## src/rtl/serial_paralelo_rx.sv

```systemverilog
// Serial-to-parallel receiver with comma alignment.
// Hunts for the COM symbol bit by bit, then requires SYNC_COUNT aligned
// COM bytes before declaring the link active. Once active, every non-COM
// byte is presented on dataOut with a validOut flag. COM bytes act as idle
// filler and clear validOut.
module serial_paralelo_rx #(
    parameter logic [7:0] COM        = 8'hBC,
    parameter int         SYNC_COUNT = 4
) (
    input  logic       clk_32f,
    input  logic       reset,
    input  logic       data_in,
    output logic [7:0] dataOut,
    output logic       validOut,
    output logic       byte_stb,
    output logic       active
);

    localparam logic [3:0] SYNC_TARGET = 4'(SYNC_COUNT);

    typedef enum logic [1:0] {
        SEARCH,
        COUNT,
        ACTIVE
    } RxState;

    RxState     state;
    RxState     stateNext;
    logic [7:0] shiftReg;
    logic [7:0] nxt;
    logic [2:0] bitCnt;
    logic [2:0] bitCntNext;
    logic [3:0] comCnt;
    logic [3:0] comCntNext;
    logic [3:0] comInc;
    logic       boundary;
    logic [7:0] dataNext;
    logic       validNext;
    logic       stbNext;
    logic       activeNext;

    // Register every piece of receiver state; reset restarts the alignment hunt.
    always_ff @(posedge clk_32f or negedge reset) begin
        if (!reset) begin
            state    <= SEARCH;
            shiftReg <= 8'h00;
            bitCnt   <= 3'd0;
            comCnt   <= 4'd0;
            dataOut  <= 8'h00;
            validOut <= 1'b0;
            byte_stb <= 1'b0;
            active   <= 1'b0;
        end else begin
            state    <= stateNext;
            shiftReg <= nxt;
            bitCnt   <= bitCntNext;
            comCnt   <= comCntNext;
            dataOut  <= dataNext;
            validOut <= validNext;
            byte_stb <= stbNext;
            active   <= activeNext;
        end
    end

    // Decide alignment, COM counting and data capture from the byte that the
    // current edge completes (nxt already includes the incoming bit).
    always_comb begin
        nxt        = {shiftReg[6:0], data_in};
        boundary   = (bitCnt == 3'd7);
        comInc     = (comCnt >= SYNC_TARGET) ? comCnt : comCnt + 4'd1;
        stateNext  = state;
        bitCntNext = bitCnt + 3'd1;
        comCntNext = comCnt;
        dataNext   = dataOut;
        validNext  = validOut;
        stbNext    = boundary && (state != SEARCH);
        activeNext = active;

        case (state)
            SEARCH: begin
                if (nxt == COM) begin
                    bitCntNext = 3'd0;
                    if (SYNC_TARGET <= 4'd1) begin
                        stateNext  = ACTIVE;
                        comCntNext = 4'd0;
                        activeNext = 1'b1;
                    end else begin
                        stateNext  = COUNT;
                        comCntNext = 4'd1;
                    end
                end
            end
            COUNT: begin
                if (boundary) begin
                    if (nxt == COM) begin
                        if (comInc == SYNC_TARGET) begin
                            stateNext  = ACTIVE;
                            comCntNext = 4'd0;
                            activeNext = 1'b1;
                        end else begin
                            comCntNext = comInc;
                        end
                    end else begin
                        stateNext  = SEARCH;
                        comCntNext = 4'd0;
                    end
                end
            end
            ACTIVE: begin
                if (boundary) begin
                    validNext = (nxt != COM);
                    if (nxt != COM) begin
                        dataNext = nxt;
                    end
                end
            end
            default: begin
                stateNext = SEARCH;
            end
        endcase
    end

endmodule

```

## config.mk

```make
export PLATFORM = asap7
export DESIGN_NAME = serial_paralelo_rx
export DESIGN_NICKNAME = d
export VERILOG_FILES = /design/src/rtl/serial_paralelo_rx.sv
export SDC_FILE = /design/constraint.sdc
export NUM_CORES = 1
export LEC_CHECK = 0
export BUFFER_PORTS_ARGS = -buffer_cell BUFx3_ASAP7_75t_R
export CAP_MARGIN = 20
export CORE_ASPECT_RATIO = 0.9
export CORE_UTILIZATION = 40
export CORNER = WC
export DETAILED_ROUTE_END_ITERATION = 8
export HOLD_SLACK_MARGIN = 12.0
export MAX_ROUTING_LAYER = M5
export PLACE_DENSITY = 0.57
export SLEW_MARGIN = 20
export SYNTH_ARGS = -nofsm -noshare
export SYNTH_HDL_FRONTEND = slang
export SYNTH_SLANG_ARGS = --single-unit
```

## constraint.sdc

```tcl
# times in ps, capacitances in fF
create_clock -name clk_32f -period 1160 [get_ports clk_32f]
set_input_delay 58 -clock clk_32f [delete_from_list [all_inputs] [get_ports clk_32f]]
set_output_delay 58 -clock clk_32f [all_outputs]
set_load 2 [all_outputs]
```

==> impl_metrics.ini, run 1 <==
[yosys]
async_flop_share_pct = 100.0
synth_compound_area_share_pct = 17.50
synthXorXnorAreaFrac_pct = 1.833
synth_comb_area_leader = compound AO/OA/AOI/OAI gates
synth.avg_cell_area_um2 = 0.1562
ys_seq_area_share_pct = 58.50
ys_ff_latch = 27
synth_fa_ha_area_share_pct = 0
ys.flop_type = DFFASRHQNx1
syn_area_um2 = 17.50
yosys.area_share.simple_pct = 14.50
synthCells = 112
synth_cell_types = 24
yosys_warnings = 1

[die]
initial_core_util_pct = 42.61
die_w_um = 8.971
core_area_um2 = 41.06
num_io_pins = 14
row_count = 22
dieArea_um2 = 74.23
die_h_um = 8.274

[timing]
maxSlewViolCount = 0
slew_headroom_pct = 45.79
finalCriticalPeriod_ps = 442.8
setup_tns_ps = 0
tightest_slew_ps = 173.5
fmax_ghz = 2.259
setup_viol = 0
rsz0062_at_grt = false
hold_viol_final = 0
fin_crit_sh_pct = 38.17
skew_ps = 9.555

[min_path]
holdPathEnd = shiftReg[0]
hold_path.class = in2reg
hold_depth = 3
min_from = data_in

[clock_tree]
numCtsBuffers = 3
clock-root-buffer = BUFx2
post-cts-setup-buffers = 0
cts.sinks = 27
htree_levels = 1
clk_pin_slew_ps = 70
clockBufferDepth = 2
clkLatencyLatePin_ps = 76
cts_tree = built

[layout]
multi_input_area_um2 = 5.919
layout.area.seq_um2 = 10.24
fill_cells = 226
areaGrowthSynthToFinish_pct = 22.75
layout_common_cells = 27 x DFFASRHQNx1, 27 x TIEHIx1, 23 x INVx1
drive_above_1_share_pct = 27.74
diodes = 0
nNetsFinal = 159

[pwr]
vdd_drop_max_uv = 603.2
power.total_uw = 43.38
p_leak_uw = 0.2051
p_per_area_nw_per_um2 = 2020

[worst_setup_path]
slowest_delay_ps = 137
crit_path_top_delay_cell = DFFASRHQNx1
critPathMaxFanout = 10
end_kind = register
crit_arrival_ps = 502
worstSetupStartpointType = register
critPathRequiredTime_ps = 1219
path_buf_inv = 0
rrSetupSlack_ps = 717
crit_type = reg2reg
path_cells = OR3x1 > OR3x1 > NOR2x1 > OA21x2
rr_worst_depth = 4
r2r_start = bitCnt[0]
crit_family = simple AND/OR/NAND/NOR gates
cp.depth = 4
r2r-end = dataOut[2]
crit_top_cell = OR3x1

[global_routing]
grt_pass1_vias = 977
grt_start_max_net_pins = 28
grt_pass1_wl_um = 441
track_usage_pct = 6.230
grt_overflow_total = 0

[route]
viasPerCell = 5.482
drc = 0
final_antenna_net_count = 0
first_pass_iters = 3
m3WireLength_um = 127
num_vias = 1091
wl_m2_um = 111
wl_m4_um = 25
wl_per_cell_um = 1.352
drt-total-wl_um = 269
drt-initial-drc-count = 22

[placed_design]
dp_hpwl_um = 204.5
portBuffers = 13
globalplace.congestion = 0.5320

[run]
drv_cap = 0

[status]
status = completed
-- metrics by stage --
stage / worst slack (ps) / hold WS [ps] / area, um^2 / util [%] / instances
global route: 697.3 / 17.22 / 21.48 / 52.31 / 199
finish: 717.2 / 21.46 / 21.48 / 52.31 / 199
CTS: 713.7 / 19.45 / 21.48 / 52.31 / 199
detailed placement: 717.6 / 65.71 / 20.76 / 50.57 / 191
global placement: 728.2 / 65.60 / 20.76 / 50.57 / 191
floorplan: 748.0 / 29.75 / 18.63 / - / 138
-- kinds of logic (layout without fill, tap and decap cells) --
logic type	Yosys count	count (layout)
flops	27	27
simple gates	27	27
xor+xnor	2	2
buf+inv	27	44
other cells	1	27
compound gates	28	28
-- metal layers --
layer	global-route usage [%]	part of all wire, %
M7	-	0
M6	-	0
M5	1.593	2.2
M4	1.993	9.3
M3	8.196	47
M2	11.85	41
-- synthesized netlist by cell type, types with 2 or more instances --
library cell / count / area, um^2
DFFASRHQNx1: 27 / 10.24
INVx1: 23 / 1.006
OA21x2: 11 / 1.123
OR3x1: 8 / 0.6998
NAND2x1: 6 / 0.5249
AO21x1: 5 / 0.4374
OR2x2: 5 / 0.4374
BUFx2: 4 / 0.2916
AOI21x1: 3 / 0.3499
OAI21x1: 3 / 0.3499
NOR2x1: 2 / 0.1750
NOR3x1: 2 / 0.3208
OR4x1: 2 / 0.2041
-- how the worst max path moves through the flow --
stage | startpoint | to | slack, ps
floorplan | bitCnt[0] | dataOut[0] | 748
global placement | bitCnt[0] | dataOut[7] | 728
detailed placement | bitCnt[0] | dataOut[1] | 718
CTS | bitCnt[0] | dataOut[2] | 714
global route | bitCnt[0] | dataOut[2] | 697
finish | bitCnt[0] | dataOut[2] | 717
-- power breakdown --
group          total (uW)  internal (uW)  switching [uW]
Combinational        11.7           6.20            5.41
Sequential           20.5           18.0            2.45
Clock                11.2           4.94            6.20
Total                43.4           29.1            14.1
-- cell type report --
cell class,count,share of cell area (%)
multi-input combinational,57,27.56
clock buffer,4,1.969
tap,44,5.974
timing repair buffer,17,6.653
sequential,27,47.66
inverter,23,4.684
tie,27,5.499
-- worst register-to-register path: stages, from the launching register on --
cell,delay [ps]
DFFASRHQNx1,137
OR3x1,73
OR3x1,83
NOR2x1,78
OA21x2,55
-- flip-flops by register name, indices dropped and copies added (netlist names) --
signal    cells
shiftReg      7
state         2
validOut      1
comCnt        4
dataOut       8
byte_stb      1
bitCnt        3
active        1
-- what timing repair did --
| item | 4_1_cts | 5_1_grt |
|---|---|---|
| endpoints found under the setup margin | 0 | 0 |
| endpoints found under the hold margin | 28 | 0 |
| resized for setup | 0 | 0 |
| hold buffers | 4 | 0 |
Power figures use the tool's default switching activity.
==> run 2: changes to the inputs <==
- ABC_AREA: default -> 1
- PLACE_DENSITY: 0.57 -> 0.56
- clock period: 1160 -> 440 ps (I/O delays scaled with it)
==> run 2 against run 1 <==
Compared with the run above: count of clock-buffer cells in the layout is 1 lower; hold slack better by 2.0 ps; via count is 6.3% higher; critical path depth is 3 higher; wire length is 3.0% higher; largest power group unchanged; critical path type unchanged.
==> impl_metrics.ini, run 2 <==
[route]
top_layer_used = M5
wl_m4_um = 10
final_antenna_net_count = 0
drc = 0
wl_per_cell_um = 1.210
drt-initial-drc-count = 16
drt-total-wl_um = 277
wl_m2_um = 116
viasPerCell = 5.066
num_vias = 1160
m3WireLength_um = 141
first_pass_iters = 2

[layout]
regMostFlops = dataOut
layout_common_cells = 27 x DFFASRHQNx1, 27 x TIEHIx1, 26 x INVx1
drive_above_1_share_pct = 25.97
areaGrowthSynthToFinish_pct = 20.44
fill_cells = 249
top_regs = dataOut: 8 flops, shiftReg: 7 flops, comCnt: 4 flops
nNetsFinal = 185
largest_reg_flops = 8
diodes = 0

[timing]
skew_ps = 7.987
slew_headroom_pct = 43.00
fin_crit_sh_pct = 88.05
tightest_slew_ps = 182.4
maxSlewViolCount = 0
fin_ws_ps = 52.56
setup_viol = 0
fmax_ghz = 2.581
finalCriticalPeriod_ps = 387.4
setup_tns_ps = 0
hold_viol_final = 0
rsz0062_at_grt = false

[clock_tree]
cts.sinks = 27
clockBufferDepth = 2
clk_pin_slew_ps = 75
numCtsBuffers = 3
clock-root-buffer = BUFx2
clkLatencyLatePin_ps = 78
htree_levels = 1
cts_resized = 0
cts_tree = built

[yosys]
synthTopCellsByArea = DFFASRHQNx1 51%, NOR2x1 9.6%, INVx1 5.7%
synthCells = 133
synth.most_common_cell = DFFASRHQNx1
yosysTopAreaCell = DFFASRHQNx1
synthTopCellsByCount = 27 x DFFASRHQNx1, 26 x INVx1, 22 x NOR2x1
synth.avg_cell_area_um2 = 0.1502
ys_ff_latch = 27
synth_cell_types = 22
synth_top_area_share_pct = 51.24
ys.flop_type = DFFASRHQNx1
yosys_warnings = 1
syn_area_um2 = 19.98
async_flop_share_pct = 100.0
ys_seq_area_share_pct = 51.24

[worst_setup_path]
crit_type = reg2reg
critPathMaxFanout = 6
worstSetupStartpointType = register
crit_arrival_ps = 440
crit_path_top_delay_cell = DFFASRHQNx1
critPathRequiredTime_ps = 492
crit_family = simple AND/OR/NAND/NOR gates
path_cells = NAND2x2 > NOR2x1 > OAI21x1 > NOR2x1 > NOR2x1 > NOR2x1 > AOI21x1
end_kind = register
crit_top_cell = NOR2x1
slowest_delay_ps = 154
path_buf_inv = 0

[pwr]
comb_power_share_pct = 29.9
p_sw_share_pct = 39.18
p_per_area_nw_per_um2 = 4607
power.internal_uw = 67.16
pwr-share-clk_pct = 22.3
vdd_drop_max_uv = 1065
p_leak_uw = 0.2456
seqPwrFrac_pct = 47.8
switchingPower_uw = 43.43

[run]
drv_cap = 0

[die]
dieArea_um2 = 82.23
die_h_um = 8.703
core_area_um2 = 47.94
die_w_um = 9.448
row_count = 24
initial_core_util_pct = 41.67
num_io_pins = 14

[placed_design]
dp_hpwl_um = 210.6
globalplace.congestion = 0.5429
portBuffers = 13
dp_slack_ps = 61.96

[global_routing]
grt_pass1_vias = 1136
track_usage_pct = 5.996
grt_pass1_wl_um = 486
grt_start_max_net_pins = 28
grt_overflow_total = 0

[status]
status = completed

[min_path]
hold_path.class = in2async
## run 2: cell types whose count changed after synthesis, moves of 4 or more
cell,before,now
NOR2x1,2,22
OAI21x1,3,7
OR3x1,8,1
BUFx2,4,0
NAND2x2,0,7
OR2x2,5,0
OA21x2,11,0
NOR2x2,0,4
## run 2: area by class of cell
cell class	instances	area, um^2	share of cell area (%)
Clock buffer	3	0.2187	0.9091
Clock inverter	1	0.08748	0.3636
Inverter	29	1.312	5.455
Multi-Input combinational cell	74	7.975	33.15
Sequential cell	27	10.24	42.55
Tap cell	48	1.400	5.818
Tie cell	27	1.181	4.909
Timing Repair Buffer	20	1.648	6.848
## run 2: worst reg2reg max path, stage by stage (launching register included)
cell         delay [ps]
DFFASRHQNx1         154
NAND2x2              45
NOR2x1               31
OAI21x1              26
NOR2x1               31
NOR2x1               32
NOR2x1               24
AOI21x1              19
## run 2: logic make-up (layout without fill, tap and decap cells)
logic type,Yosys count,in the layout,synth area share [%]
XOR/XNOR,1,1,0.8029
buffers and inverters,31,53,8.613
flip-flops,27,27,51.24
other,1,27,0.2190
AO/OA/AOI/OAI,25,25,13.80
AND/OR/NAND/NOR,48,48,25.33
## run 2: per-stage QoR
step	power, uW	area [um^2]	std cells	util (%)	hold slack, ps
floorplan	83.07	21.11	159	-	-6.248
global placement	86.36	23.24	218	48.48	30.77
detailed placement	86.81	23.24	218	48.48	30.54
CTS	111.7	24.06	229	50.18	28.26
global route	115.1	24.06	229	50.18	30.01
finish	110.8	24.06	229	50.18	23.48
## run 2: what timing repair did
item,4_1_cts,5_1_grt
setup endpoints to repair,0,0
hold endpoints to repair,29,0
setup buffers,0,0
hold buffers,7,0
## run 2: final timing paths
kind / from / to / slack (ps) / depth (start not counted)
worst max-delay path: comCnt[3] / state[0] / 53 / 7
worst min-delay path: reset / comCnt[3] / 23 / 4
worst max register to register: comCnt[3] / state[0] / 53 / 7
worst min register to register: shiftReg[1] / shiftReg[2] / 76 / 1
max in group asynchronous: reset / bitCnt[0] / 364 / 4
min in group clk_32f: data_in / shiftReg[0] / 38 / 5
## run 2: power groups by stage
stage / Clock [uW] / Combinational (uW) / Sequential, uW
floorplan: 0 / 30.2 / 52.9
global placement: 0 / 32.1 / 54.2
detailed placement: 0 / 32.4 / 54.4
CTS: 25.3 / 33.3 / 53.1
global route: 26.7 / 34.9 / 53.5
finish: 24.7 / 33.1 / 53.0
## run 2: metal layers
metal	GRT usage, %	vias to the layer above
M4	1.259	13
M3	9.268	26
M7	-	-
M2	10.31	656
M1	-	465
M5	1.601	0
M6	-	0
==> run 3: changes to the inputs <==
- ABC_AREA: 1 -> default
- PLACE_DENSITY: 0.56 -> 0.57
==> run 3 against run 2 <==
Compared with the run above: via count shrank 2.4%; count of clock-buffer cells in the layout grew 1; combinational power grew 13%; critical path type unchanged; critical endpoint is now comCnt[1]; largest cell class unchanged; largest power group unchanged.
==> impl_metrics.ini, run 3 (synthesis gave the netlist of run 1 again) <==
[timing]
maxSlewViolCount = 0
setup_viol = 0
tightest_slew_ps = 178.5
setup_tns_ps = 0
slew_headroom_pct = 44.22
fmax_ghz = 2.343
hold_viol_final = 0
fin_crit_sh_pct = 96.99
rsz0062_at_grt = false
skew_ps = 8.992
finalCriticalPeriod_ps = 426.8

[layout]
diodes = 0
top_regs = dataOut: 8 flops, shiftReg: 7 flops, comCnt: 4 flops
nNetsFinal = 169
largest_reg_flops = 8
areaGrowthSynthToFinish_pct = 26.92
drive_above_1_share_pct = 32.12
layout_common_cells = 27 x DFFASRHQNx1, 27 x TIEHIx1, 23 x INVx1
fill_cells = 227
final_cells = 209
regMostFlops = dataOut

[clock_tree]
clkLatencyLatePin_ps = 75
clock-root-buffer = BUFx2
htree_levels = 1
cts.sinks = 27
cts_resized = 0
clk_pin_slew_ps = 69
cts_tree = built
clockBufferDepth = 2
numCtsBuffers = 3

[route]
drt-total-wl_um = 278
num_vias = 1132
wl_m2_um = 128
final_antenna_net_count = 0
m3WireLength_um = 126
wl_m4_um = 14
drt-initial-drc-count = 42
wl_per_cell_um = 1.330
viasPerCell = 5.416
drc = 0
first_pass_iters = 2

[worst_setup_path]
crit_type = reg2reg
end_kind = register
worstSetupStartpointType = register
critPathMaxFanout = 5
critPathRequiredTime_ps = 483
crit_arrival_ps = 470

[die]
die_h_um = 8.274
row_count = 22
die_w_um = 8.971
initial_core_util_pct = 42.61
num_io_pins = 14
dieArea_um2 = 74.23
core_area_um2 = 41.06

[global_routing]
grt_pass1_wl_um = 483
grt_start_max_net_pins = 28
grt_overflow_total = 0
track_usage_pct = 6.674
grt_pass1_vias = 1131

[run]
drv_cap = 0

[pwr]
p_leak_uw = 0.2185
vdd_drop_max_uv = 1678
p_per_area_nw_per_um2 = 5317

[placed_design]
globalplace.congestion = 0.5264
portBuffers = 13
dp_cells = 197
dp_hpwl_um = 202.3

[status]
status = completed

[min_path]
hold_path.class = in2async
[run 3: cell count changes in the layout (fill, tap and decap cells not counted), sizes merged, moves of 2 or more]
cell,change
AND2,-2
INV,-7
NOR3,+2
BUF,+8
OR4,+2
OAI21,-4
OR3,+7
AO21,-6
AOI21,-3
NOR2,-24
OA21,+11
OR2,+4
NAND2,-8
[run 3: timing repair]
item / in CTS / in global routing
hold buffers: 7 / 0
setup endpoints to repair: 0 / 1
setup buffers: 0 / 1
hold endpoints to repair: 29 / 0
[run 3: critical path: stages, from the launching register on]
cell and delay, ps:
DFFASRHQNx1 109, OR4x1 74, OR3x1 58, OR3x1 67, OA33x2 72, OAI21x1 14
[run 3: area by class of cell]
cell class	instances	area [um^2]	area share, %
Multi-Input combinational cell	57	5.919	26.66
Sequential cell	27	10.24	46.09
Clock buffer	4	0.4228	1.904
Timing Repair Buffer	27	2.158	9.718
Tie cell	27	1.181	5.318
Inverter	23	1.006	4.531
Tap cell	44	1.283	5.778
[run 3: final timing paths]
kind / from / endpoint / slack [ps] / cells past startpoint
worst max-delay path: shiftReg[2] / comCnt[1] / 13 / 5
worst min-delay path: reset / dataOut[6] / 34 / 4
worst max register to register: shiftReg[2] / comCnt[1] / 13 / 5
worst min register to register: shiftReg[4] / shiftReg[5] / 76 / 1
max in group asynchronous: reset / comCnt[3] / 357 / 4
min in group clk_32f: data_in / shiftReg[0] / 38 / 5
[run 3: metal layers]
metal | global-route usage (%) | part of all wire (%)
M5 | 1.770 | 2.5
M7 | - | 0
M3 | 9.280 | 45
M2 | 12.90 | 46
M4 | 1.196 | 5.0
M6 | - | 0
[run 3: through the flow]
step           total power (uW)  hold WS [ps]  setup slack, ps  util [%]  area [um^2]
5_1_grt                   122.5         31.37            2.829     54.08        22.21
2_1_floorplan             82.83        -6.248            28.04         -        18.63
3_3_place_gp              88.50         29.43            24.28     51.63        21.20
4_1_cts                   119.0         33.89            2.584     53.91        22.13
3_5_place_dp              88.92         29.40            16.03     51.63        21.20
6_report                  118.1         34.25            13.25     54.08        22.21
[run 3: report_power, final]
part | total, uW | internal [uW] | switching (uW)
clock network | 29.3 | 13.0 | 16.2
logic | 37.4 | 19.1 | 18.1
registers | 51.4 | 47.4 | 3.96
